File: src/rtl/stack_ctrl_if.sv
// Request/response channel between the control unit and stack_ctrl.
//   req_valid/req_ready : request handshake (transfer when both are 1)
//   req_op              : 00 push, 01 pop, 10 peek, 11 clear
//   req_data            : push data
//   rsp_valid           : one-cycle response strobe, no backpressure
//   rsp_err             : request rejected (overflow/underflow)
//   rsp_data            : popped/peeked word, 0 for push/clear/error
// master = control unit side, slave = stack_ctrl side.
interface stack_ctrl_if #(
  parameter int DATA_W = 32
) ();
  logic              req_valid;
  logic              req_ready;
  logic [1:0]        req_op;
  logic [DATA_W-1:0] req_data;
  logic              rsp_valid;
  logic              rsp_err;
  logic [DATA_W-1:0] rsp_data;

  modport master (
    output req_valid, req_op, req_data,
    input  req_ready, rsp_valid, rsp_err, rsp_data
  );

  modport slave (
    input  req_valid, req_op, req_data,
    output req_ready, rsp_valid, rsp_err, rsp_data
  );
endinterface

File: src/rtl/stack_ctrl.sv
// LIFO stack sequencer. Owns the stack pointer and turns single
// push/pop/peek/clear requests into accesses on a single-port synchronous RAM.
// Ports:
//   clk, reset      : rising-edge clock, synchronous active-high reset
//   bus (slave)     : request/response channel (see stack_ctrl_if)
//   mem_en/mem_we   : RAM enable / write enable (forced 0 during reset)
//   mem_addr        : RAM address
//   mem_wdata       : RAM write data
//   mem_rdata       : RAM read data, valid the cycle after a read
//   sp              : entry count 0..DEPTH
//   full/empty      : sp==DEPTH / sp==0
module stack_ctrl #(
  parameter int DATA_W = 32,
  parameter int DEPTH  = 16,
  parameter int ADDR_W = 4
) (
  input  logic              clk,
  input  logic              reset,
  stack_ctrl_if.slave       bus,
  output logic              mem_en,
  output logic              mem_we,
  output logic [ADDR_W-1:0] mem_addr,
  output logic [DATA_W-1:0] mem_wdata,
  input  logic [DATA_W-1:0] mem_rdata,
  output logic [ADDR_W:0]   sp,
  output logic              full,
  output logic              empty
);

  typedef enum logic [2:0] {
    IDLE, WR, RD, RWAIT, CLR, ERR, RSP
  } state_e;

  typedef enum logic [1:0] {
    OP_PUSH  = 2'b00,
    OP_POP   = 2'b01,
    OP_PEEK  = 2'b10,
    OP_CLEAR = 2'b11
  } op_e;

  state_e            state, state_next;
  op_e               op_q;
  logic [DATA_W-1:0] data_q;
  logic [DATA_W-1:0] rsp_data_q;
  logic              accept;

  assign full   = (sp == (ADDR_W+1)'(DEPTH));
  assign empty  = (sp == '0);
  assign accept = bus.req_valid && (state == IDLE);

  // State register
  always_ff @(posedge clk) begin
    if (reset) state <= IDLE;
    else       state <= state_next;
  end

  // Next-state logic
  always_comb begin
    state_next = state;
    case (state)
      IDLE: begin
        if (bus.req_valid) begin
          case (op_e'(bus.req_op))
            OP_PUSH:  state_next = full  ? ERR : WR;
            OP_POP,
            OP_PEEK:  state_next = empty ? ERR : RD;
            default:  state_next = CLR;
          endcase
        end
      end
      WR:      state_next = RSP;
      RD:      state_next = RWAIT;
      RWAIT:   state_next = RSP;
      CLR:     state_next = RSP;
      ERR:     state_next = IDLE;
      RSP:     state_next = IDLE;
      default: state_next = IDLE;
    endcase
  end

  // Output decode
  always_comb begin
    bus.req_ready = (state == IDLE);
    bus.rsp_valid = (state == RSP) || (state == ERR);
    bus.rsp_err   = (state == ERR);
    bus.rsp_data  = rsp_data_q;
    mem_en        = !reset && ((state == WR) || (state == RD));
    mem_we        = !reset && (state == WR);
    // RD targets the top entry sp-1; the low bits wrap correctly even at sp==DEPTH.
    mem_addr      = (state == RD) ? (sp[ADDR_W-1:0] - ADDR_W'(1)) : sp[ADDR_W-1:0];
    mem_wdata     = data_q;
  end

  // Datapath: stack pointer, latched request, response data
  always_ff @(posedge clk) begin
    if (reset) begin
      sp         <= '0;
      op_q       <= OP_PUSH;
      data_q     <= '0;
      rsp_data_q <= '0;
    end else begin
      case (state)
        IDLE: begin
          if (accept) begin
            op_q   <= op_e'(bus.req_op);
            data_q <= bus.req_data;
            // Error response appears next cycle, so its zero data is loaded now.
            if (state_next == ERR) rsp_data_q <= '0;
          end
        end
        WR: begin
          sp         <= sp + 1'b1;
          rsp_data_q <= '0;
        end
        RWAIT: begin
          rsp_data_q <= mem_rdata;
          if (op_q == OP_POP) sp <= sp - 1'b1;
        end
        CLR: begin
          sp         <= '0;
          rsp_data_q <= '0;
        end
        default: ;
      endcase
    end
  end

endmodule

File: src/flat_wrapper.sv
// flat-port wrapper written by rule: the top's interface ports become plain ports
module stack_ctrl_flat 
#(
  parameter int DATA_W = 32,
  parameter int DEPTH  = 16,
  parameter int ADDR_W = 4
)
  (clk, reset, mem_en, mem_we, mem_addr, mem_wdata, mem_rdata, sp, full, empty, bus_req_valid, bus_req_op, bus_req_data, bus_req_ready, bus_rsp_valid, bus_rsp_err, bus_rsp_data);
  stack_ctrl_if #(.DATA_W(DATA_W)) bus_i ();
  input  logic clk;
  input  logic reset;
  output logic mem_en;
  output logic mem_we;
  output logic [ADDR_W-1:0] mem_addr;
  output logic [DATA_W-1:0] mem_wdata;
  input  logic [DATA_W-1:0] mem_rdata;
  output logic [ADDR_W:0] sp;
  output logic full;
  output logic empty;
  input wire logic [$bits(bus_i.req_valid)-1:0] bus_req_valid;
  input wire logic [$bits(bus_i.req_op)-1:0] bus_req_op;
  input wire logic [$bits(bus_i.req_data)-1:0] bus_req_data;
  output wire logic [$bits(bus_i.req_ready)-1:0] bus_req_ready;
  output wire logic [$bits(bus_i.rsp_valid)-1:0] bus_rsp_valid;
  output wire logic [$bits(bus_i.rsp_err)-1:0] bus_rsp_err;
  output wire logic [$bits(bus_i.rsp_data)-1:0] bus_rsp_data;
  assign bus_i.req_valid = bus_req_valid;
  assign bus_i.req_op = bus_req_op;
  assign bus_i.req_data = bus_req_data;
  assign bus_req_ready = bus_i.req_ready;
  assign bus_rsp_valid = bus_i.rsp_valid;
  assign bus_rsp_err = bus_i.rsp_err;
  assign bus_rsp_data = bus_i.rsp_data;
  stack_ctrl #(.DATA_W(DATA_W), .DEPTH(DEPTH), .ADDR_W(ADDR_W)) u_core (.clk(clk), .reset(reset), .bus(bus_i), .mem_en(mem_en), .mem_we(mem_we), .mem_addr(mem_addr), .mem_wdata(mem_wdata), .mem_rdata(mem_rdata), .sp(sp), .full(full), .empty(empty));
endmodule
File: config.mk
export PLATFORM = asap7
export DESIGN_NAME = stack_ctrl_flat
export DESIGN_NICKNAME = d
export VERILOG_FILES = /design/src/rtl/stack_ctrl_if.sv /design/src/rtl/stack_ctrl.sv /design/src/flat_wrapper.sv
export SDC_FILE = /design/constraint.sdc
export NUM_CORES = 1
export LEC_CHECK = 0
export ABC_CLOCK_PERIOD_IN_PS = 1000
export BUFFER_PORTS_ARGS = -buffer_cell BUFx4_ASAP7_75t_R
export CORE_ASPECT_RATIO = 0.7
export CORE_MARGIN = 1
export CORE_UTILIZATION = 51
export CORNER = WC
export CTS_CLUSTER_DIAMETER = 15
export DETAILED_ROUTE_END_ITERATION = 10
export GPL_ROUTABILITY_DRIVEN = 0
export PLACE_DENSITY = 0.87
export RECOVER_POWER = 100
export SLEW_MARGIN = 20
export SYNTH_ARGS = -nofsm -noshare
export SYNTH_HDL_FRONTEND = slang
export SYNTH_SLANG_ARGS = --single-unit
File: constraint.sdc
# times in ps, capacitances in fF
create_clock -name clk -period 1000 [get_ports clk]
set_input_delay 100 -clock clk [delete_from_list [all_inputs] [get_ports clk]]
set_output_delay 100 -clock clk [all_outputs]
set_load 2 [all_outputs]
* Word level (Yosys, flattened, before mapping)
Cells that the tools add are included.
** Storage, ports and cells
- Word-level logic and storage cells :: 50
- Input bits :: 69
- Output and inout port bits :: 80
- Register bits after elaboration :: 74
** Cells by class
- Muxes and demuxes :: 11
- Add/subtract/negate cells :: 3
- Reduce and logical (&&, ||, !) cells :: 17
- Equality and inequality tests :: 14
** Operators with widths (count)
- 32-bit one-hot mux with 3 select lines :: 1
- 32-bit two-way mux :: 2
- 5-bit one-hot mux with 3 select lines :: 1
- 3-bit == test (second input constant) :: 4
- 3-bit two-way mux :: 3
- 3-bit one-hot mux with 3 select lines :: 1
- 3-bit by 2-bit == test with 1-bit output (second input constant) :: 2
- 2-bit by 1-bit inequality test with 1-bit output (second input constant) :: 3
- 3-bit one-hot mux with 2 select lines :: 1
- 3-bit nonzero test :: 2
- 5-bit by 1-bit adder with 5-bit output (second input constant) :: 1
- 5-bit == test (second input constant) :: 1
- 5-bit zero test :: 1
- 5-bit two-way mux :: 1
- 5-bit by 1-bit subtractor with 5-bit output (second input constant) :: 1
- 2-bit by 1-bit == test with 1-bit output (second input constant) :: 2
- 4-bit two-way mux :: 1
- 2-bit AND reduction :: 2
- 2-bit OR reduction :: 2
- 4-bit by 1-bit subtractor with 4-bit output (second input constant) :: 1
- 3-bit by 1-bit == test with 1-bit output (second input constant) :: 1
- 1-bit logical AND :: 3
- 3-bit zero test :: 1
- 3-bit AND reduction :: 1
- other kinds (5) :: 6

* Logic depth before layout (Yosys ltp)
Gate-level depths: netlist of run 1.
- Depth in word-level cells :: 9
- Mapped depth :: 11
- Mapped depth without buffers :: 9

* Worst setup path after synthesis of run 1
No wires, ideal clock.
- Path kind :: register -> register
- Start :: register u_core.state[0]
- End :: register u_core.sp[3]
- Data required time :: 971.7 ps
- Stages on the path, launching flop included :: 10
- Setup slack :: 488.9 ps
- Clock period less this slack :: 511.1 ps
- Buffers on the path :: 1
- Arrival :: 482.9 ps
- Setup time :: 28.3 ps
- Cells stage by stage :: DFFHQNx1 -> INVx2 -> AND3x1 -> BUFx2 -> FAx1 -> FAx1 -> OR4x1 -> NAND2x1 -> AND4x1 -> OA21x2
** On the way
- Cells in the longest elaborated chain, start to end :: 3
- Elaborated cells between the ends (all ways) :: 7
- Those cells by class :: eq/ne: 4; mux: 1; reduce/logical: 2
** RTL lines
- from (decl) :: line stack_ctrl.sv:41 : state_e state, state_next;
- from (signal assigned) :: line stack_ctrl.sv:54 : else state <= state_next;
- 3-bit by 2-bit == test with 1-bit output, or another cell as far along :: line stack_ctrl.sv:102 : case (state)
- 2-bit by 1-bit inequality test with 1-bit output (no source line) / 3-bit nonzero test (equally long branches)
- 2-bit AND reduction (no source line)
- to (signal assigned) :: line stack_ctrl.sv:112 : sp <= sp + 1'b1;
- to (signal assigned) :: line stack_ctrl.sv:117 : if (op_q == OP_POP) sp <= sp - 1'b1;
- to (decl) :: line stack_ctrl.sv:25 : output logic [ADDR_W:0] sp,
Several ways; a longest one is shown, not always the timed one.
A chain may end at the register's enable or synchronous reset.

* Worst setup path after layout of run 1
- Start :: register u_core.state[1]
- End :: output mem_addr[3]
** On the way
- Cells in the longest elaborated chain, start to end :: 2
** RTL lines
- 3-bit by 2-bit == test with 1-bit output :: line stack_ctrl.sv:90 : mem_addr = (state == RD) ? (sp[ADDR_W-1:0] - ADDR_W'(1)) : sp[ADDR_W-1:0];
- 4-bit two-way mux :: line stack_ctrl.sv:90
- to (decl) :: line flat_wrapper.sv:14 : output logic [ADDR_W-1:0] mem_addr;
Every way passes these cells.

==> flow_summary.yaml, run 1 <==
worst_setup_path:
  cp.depth: 6
  crit_type: "reg -> out"
  cpMostUsedCell: "AND3x1"
  r2r_cells: 9
  rrSetupSlack_ps: 295
  path_max_fanout: 36
  worstPathRequired_ps: 900
  end_kind: "output pin"
  crit_family: "buffers and inverters"
  worstPathArrival_ps: 674
  crit_buf_inv: 2
  crit_chain: "INVx1 > AND3x1 > AND3x1 > AND2x2 > XNOR2x2 > BUFx4"
  crit_slowest_cell: "INVx1"
  cpPeakStageDelay_ps: 178
  worstSetupStartpointType: "register"
sta:
  finalSetupViolCount: 0
  worstMarginPinSlew_ps: 355
  timing.final.crit_share: 0.774
  clock.fmax_mhz: 1290
  hold_ws_ps: 27.4
  finClkSkew_ps: 5.84
  slew_violations: 72
  setup_ws_ps: 226
  final_hold_viol_count: 0
  relSlewSlack: -0.110
  setup_tns_ps: 0
  rsz0062_at_grt: "false"
  period_needed_ps: 774
drt:
  drc: 0
  vias: 3622
  drtIter0Drc: 78
  postRouteAntennaNets: 0
  detail_route.wl_per_cell_um: 1.86
  routed_wl_um: 1020
  drtPass1Iterations: 4
  avgViaCountPerCell: 6.62
synthesis:
  syn_area_sq_um: 51.2
  synth_top_cell_area_share: 0.422
  ys_warn_count: 1
  syn_nets: 484
  yosysTopAreaCell: "DFFHQNx1"
  synth_area_leaders: "DFFHQNx1, OA211x2, BUFx2, AO32x1, INVx1"
  synth_cells: 413
  yosysSeqAreaShare: 0.422
  syn_area_per_cell_sq_um: 0.124
  ys_types: 34
  yosys_register_bits: 74
place:
  dpl_cell_area_sq_um: 60.6
  post-place-ws_ps: 415
  dp_hpwl_um: 778
  post-place-cells: 531
  port_buffers: 148
floorplanning:
  coreArea_sq_um: 96.7
  die_area_sq_um: 145
  die_h_um: 10.4
  start_util: 0.529
  die_w_um: 14.0
  io_pins: 149
  rows: 30
clock_network:
  cts_hold_buf: 0
  clk_pin_slew_worst_paths_ps: 37
  cts_setup_buffers: 0
  clock-root-buffer: "BUFx4"
  cts_tree: "built"
  clk_path_buf_depth: 2
  insertion_delay_ps: 92
  ctsHtreeMaxLevel: 3
  cts.sinks: 74
  cts_resized: 0
  cts_buffers: 9
final_layout:
  stdcell_count: 547
  final_net_count: 553
  post-route-util: 0.644
  drive_gt1_frac: 0.522
  syn_to_final_growth_pct: 21.6
  final_common_cell: "BUFx4"
  fin_area_sq_um: 62.2
  final_cell_mix: "BUFx4, INVx1, DFFHQNx1"
  diodes: 0
global_routing:
  grt_max_degree: 43
  grt_pass1_vias: 3459
  use_m2: 0.172
  globalRoute.busiestLayer: "M2"
  overflow: 0
  m3_usage: 0.164
  grtUsageTotal: 0.0857
  grt_pass1_wl_um: 1600
  m4_usage: 0.0396
power:
  powerDensity_nw_per_um2: 4600
  finalPower_uw: 286
  ir_drop_uv: 1220
  leakagePower_nw: 939
hold_path:
  min_path_cells: 2
  hold_class: "in -> reg"
run:
  drv_cap: 0
outcome:
  status: "finished, violations left"
  violations: "slew limit"
[cells by family (layout without fill, tap and decap cells)]
kind of cell / count (synthesis) / after routing / synth area share
buffers and inverters: 174 / 248 / 0.222
xor gates and xnor gates: 7 / 7 / 0.0219
DFF: 74 / 74 / 0.422
AOI/OAI and AO/OA: 83 / 83 / 0.189
adders and majority gates: 3 / 3 / 0.0105
and+or+nand+nor: 72 / 72 / 0.135
[metal layers]
metal | vias up | wire length (um)
M6 | 0 | 0
M5 | 0 | 86
M7 | - | 0
M4 | 112 | 102
M1 | 1416 | -
M2 | 1828 | 352
M3 | 266 | 474
[report_power, final]
group | switching (mW) | internal [mW] | total [mW]
Sequential | 0.00835 | 0.0977 | 0.106
Combinational | 0.0607 | 0.0684 | 0.130
Clock | 0.0251 | 0.0251 | 0.0502
Total | 0.0941 | 0.191 | 0.286
[worst reg2reg max path, delay by kind of cell (launching register included)]
family,cells,stage delay [ps]
adder cells (fa/ha/maj),2,122
AO/OA/AOI/OAI,2,71
AND/OR/NAND/NOR,3,174
flip-flops,1,117
buffers and inverters,2,206
[flip-flops by register name (all words and copies together), names as in the netlist]
signal,flops
u_core.bus.rsp_data,32
u_core.state,3
u_core.mem_wdata,32
u_core.op_q,2
u_core.sp,5
[cell usage after synthesis (all sizes together)]
cell    number
BUF         93
INV         81
DFFHQN      74
OA211       35
AO32        32
OR2         32
AND3        10
NAND2       10
AND2         7
XNOR2        5
AO21         4
OA21         4
AND4         3
AOI21        3
OAI21        3
FA           2
NAND3        2
NOR2         2
OR3          2
XOR2         2
AND5         1
AO31         1
AOI22        1
MAJ          1
NOR3         1
OR4          1
OR5          1
[layout make-up]
cell class,count,area (sq um)
clock buffers,12,1.59
clock inverters,4,0.365
fillers,504,34.5
inverters,81,3.54
multi-input cells,165,17.9
flip-flops and latches,74,21.6
well taps,60,1.75
repair buffers,151,15.4
[path summary, 6_finish.rpt]
kind	start	end
max	u_core.state[1]	mem_addr[3]
min	reset	u_core.state[0]
max reg2reg	u_core.state[1]	u_core.sp[3]
min reg2reg	u_core.bus.rsp_data[7]	u_core.bus.rsp_data[7]
Power figures use the tool's default switching activity.
==> run 2: changes to the inputs <==
Settings changed: ABC_AREA set to 1, ABC_CLOCK_PERIOD_IN_PS 1000 to 740.
Clock period 1000 ps to 740 ps, I/O delays scaled along.
==> run 2 against run 1 <==
Compared with the run above:
- the flow still finishes with violations (slew limit)
- non-clock buffer count up 1
- flip-flop and latch count unchanged
- first-iteration DRC count down 53%
- largest cell class is now multi-input combinational cells
- largest power group unchanged
- highest routed layer unchanged
==> flow_summary.yaml, run 2 <==
drt:
  drtPass1Iterations: 2
  drc: 0
  avgViaCountPerCell: 6.20
  detail_route.wl_per_cell_um: 1.74
  postRouteAntennaNets: 0
  routed_wl_um: 1070
  drtIter0Drc: 37
  vias: 3800
power:
  switchingPower_uw: 148
  seqPwrFrac: 0.355
  clkPwrFrac: 0.144
  intPower_uw: 263
  swShare: 0.359
  leakagePower_nw: 995
  powerDensity_nw_per_um2: 6090
  ir_drop_uv: 1860
  p_comb_frac: 0.501
final_layout:
  final.fill_count: 491
  final_common_cell: "BUFx4"
  syn_to_final_growth_pct: 32.7
  diodes: 0
  final_cell_mix: "BUFx4, INVx1, NAND2x1"
  fin_area_sq_um: 67.6
  drive_gt1_frac: 0.452
  final_net_count: 619
synthesis:
  synth_area_leaders: "DFFHQNx1, OA21x2, NAND2x1, AOI21x1, INVx1"
  yosysTopAreaCell: "DFFHQNx1"
  synth_cells: 408
  async_flop_share: 0
  yosysSeqAreaShare: 0.423
  syn_area_per_cell_sq_um: 0.125
  ys_warn_count: 1
  synth_most_common_cell: "INVx1"
  ys_types: 25
  synth_ff_type: "DFFHQNx1"
  yosys_register_bits: 74
  synth_top_cell_area_share: 0.423
  synthTopCellsByCount: "INVx1, NAND2x1, DFFHQNx1"
  syn_area_sq_um: 51.0
  syn_nets: 479
outcome:
  violations: "slew limit"
  status: "finished, violations left"
worst_setup_path:
  crit_family: "simple AND/OR/NAND/NOR gates"
  cpPeakStageDelay_ps: 132
  crit_slowest_cell: "BUFx2"
  path_max_fanout: 22
  crit_type: "reg -> reg"
  crit_chain: "NAND2x1 > NOR2x1 > INVx1 > OA21x2 > NOR2x1 > AOI21x1 > BUFx2 > NAND2x1 > AOI21x1"
  worstPathArrival_ps: 667
  worstSetupStartpointType: "register"
  worstPathRequired_ps: 804
  end_kind: "register"
  crit_buf_inv: 2
clock_network:
  cts_tree: "built"
  cts_setup_buffers: 0
  ctsHtreeMaxLevel: 3
  clk_path_buf_depth: 2
  clk_pin_slew_worst_paths_ps: 36
  cts_buffers: 9
  cts_hold_buf: 0
  insertion_delay_ps: 91
  clock-root-buffer: "BUFx4"
  cts.sinks: 74
  cts_resized: 0
global_routing:
  grt_pass1_wl_um: 1730
  grtUsageTotal: 0.0925
  grt_pass1_vias: 3769
  grt_max_degree: 38
  overflow: 0
sta:
  rsz0062_at_grt: "false"
  worstMarginPinSlew_ps: 370
  slew_violations: 35
  final_hold_viol_count: 0
  clock.fmax_mhz: 1660
  finClkSkew_ps: 6.79
  relSlewSlack: -0.156
  timing.final.crit_share: 0.816
  hold_ws_ps: 26.4
  finalSetupViolCount: 0
  setup_tns_ps: 0
  period_needed_ps: 604
place:
  dp_hpwl_um: 823
  dpl_cell_area_sq_um: 66.2
  port_buffers: 148
floorplanning:
  coreArea_sq_um: 96.2
  die_area_sq_um: 145
  die_w_um: 13.9
  io_pins: 149
  start_util: 0.530
  rows: 30
  die_h_um: 10.4
hold_path:
  hold_class: "in -> reg"
run:
  drv_cap: 0
==> run 2: cell types whose count changed after synthesis, sizes merged, moves of 4 or more <==
cell / delta
NAND2: +68
AND2: -6
OA21: +67
XOR2: +4
OR2: -32
BUF: -70
AND3: -4
OA211: -35
AO32: -32
XNOR2: -4
AOI21: +37
==> run 2: final timing paths <==
path,from,endpoint,slack (ps),cells past startpoint
worst min-delay path,bus_req_data[7],u_core.mem_wdata[7],26,2
worst min register to register,u_core.op_q[0],u_core.op_q[0],82,1
worst max register to register,u_core.sp[2],u_core.bus.rsp_data[4],136,9
worst max-delay path,u_core.sp[2],u_core.bus.rsp_data[4],136,9
==> run 2: cells by family (layout without fill, tap and decap cells) <==
group                      Yosys count  count (layout)  share of synthesized area
adders and majority gates            2               2                    0.00801
AOI/OAI and AO/OA                  120             120                      0.254
DFF                                 74              74                      0.423
xor gates and xnor gates             7               7                     0.0220
and+or+nand+nor                     99              99                      0.181
buffers and inverters              106             251                      0.111
==> run 2: power groups by stage <==
stage	Combinational, mW	Sequential [mW]	Clock [mW]
3_5_place_dp	0.209	0.151	0
4_1_cts	0.210	0.147	0.0605
6_report	0.206	0.146	0.0593
3_3_place_gp	0.208	0.150	0
2_1_floorplan	0.157	0.148	0
5_1_grt	0.216	0.147	0.0631
==> run 2: layout make-up <==
| class | count | area [sq um] | share of cell area |
|---|---|---|---|
| Multi-Input combinational cell | 228 | 23.6 | 0.349 |
| Sequential cell | 74 | 21.6 | 0.319 |
| Timing Repair Buffer | 152 | 15.4 | 0.228 |
| Inverter | 83 | 3.65 | 0.0539 |
| Tap cell | 60 | 1.75 | 0.0259 |
| Clock buffer | 15 | 1.57 | 0.0233 |
| Clock inverter | 1 | 0.0729 | 0.00108 |
==> run 2: routing by layer <==
layer / track usage / vias up / wire length (um)
M7: 0 / - / 0
M6: 0 / 0 / 0
M5: 0.0538 / 0 / 96
M4: 0.0388 / 110 / 94
M3: 0.176 / 239 / 496
M2: 0.188 / 1916 / 379
M1: - / 1535 / -
==> run 2: per-stage QoR <==
step	setup WS (ps)	total power, mW	util	instances
floorplan	208	0.305	-	408
global placement	220	0.358	0.688	597
detailed placement	208	0.360	0.688	597
CTS	183	0.418	0.705	613
global route	113	0.427	0.703	613
finish	136	0.412	0.703	613
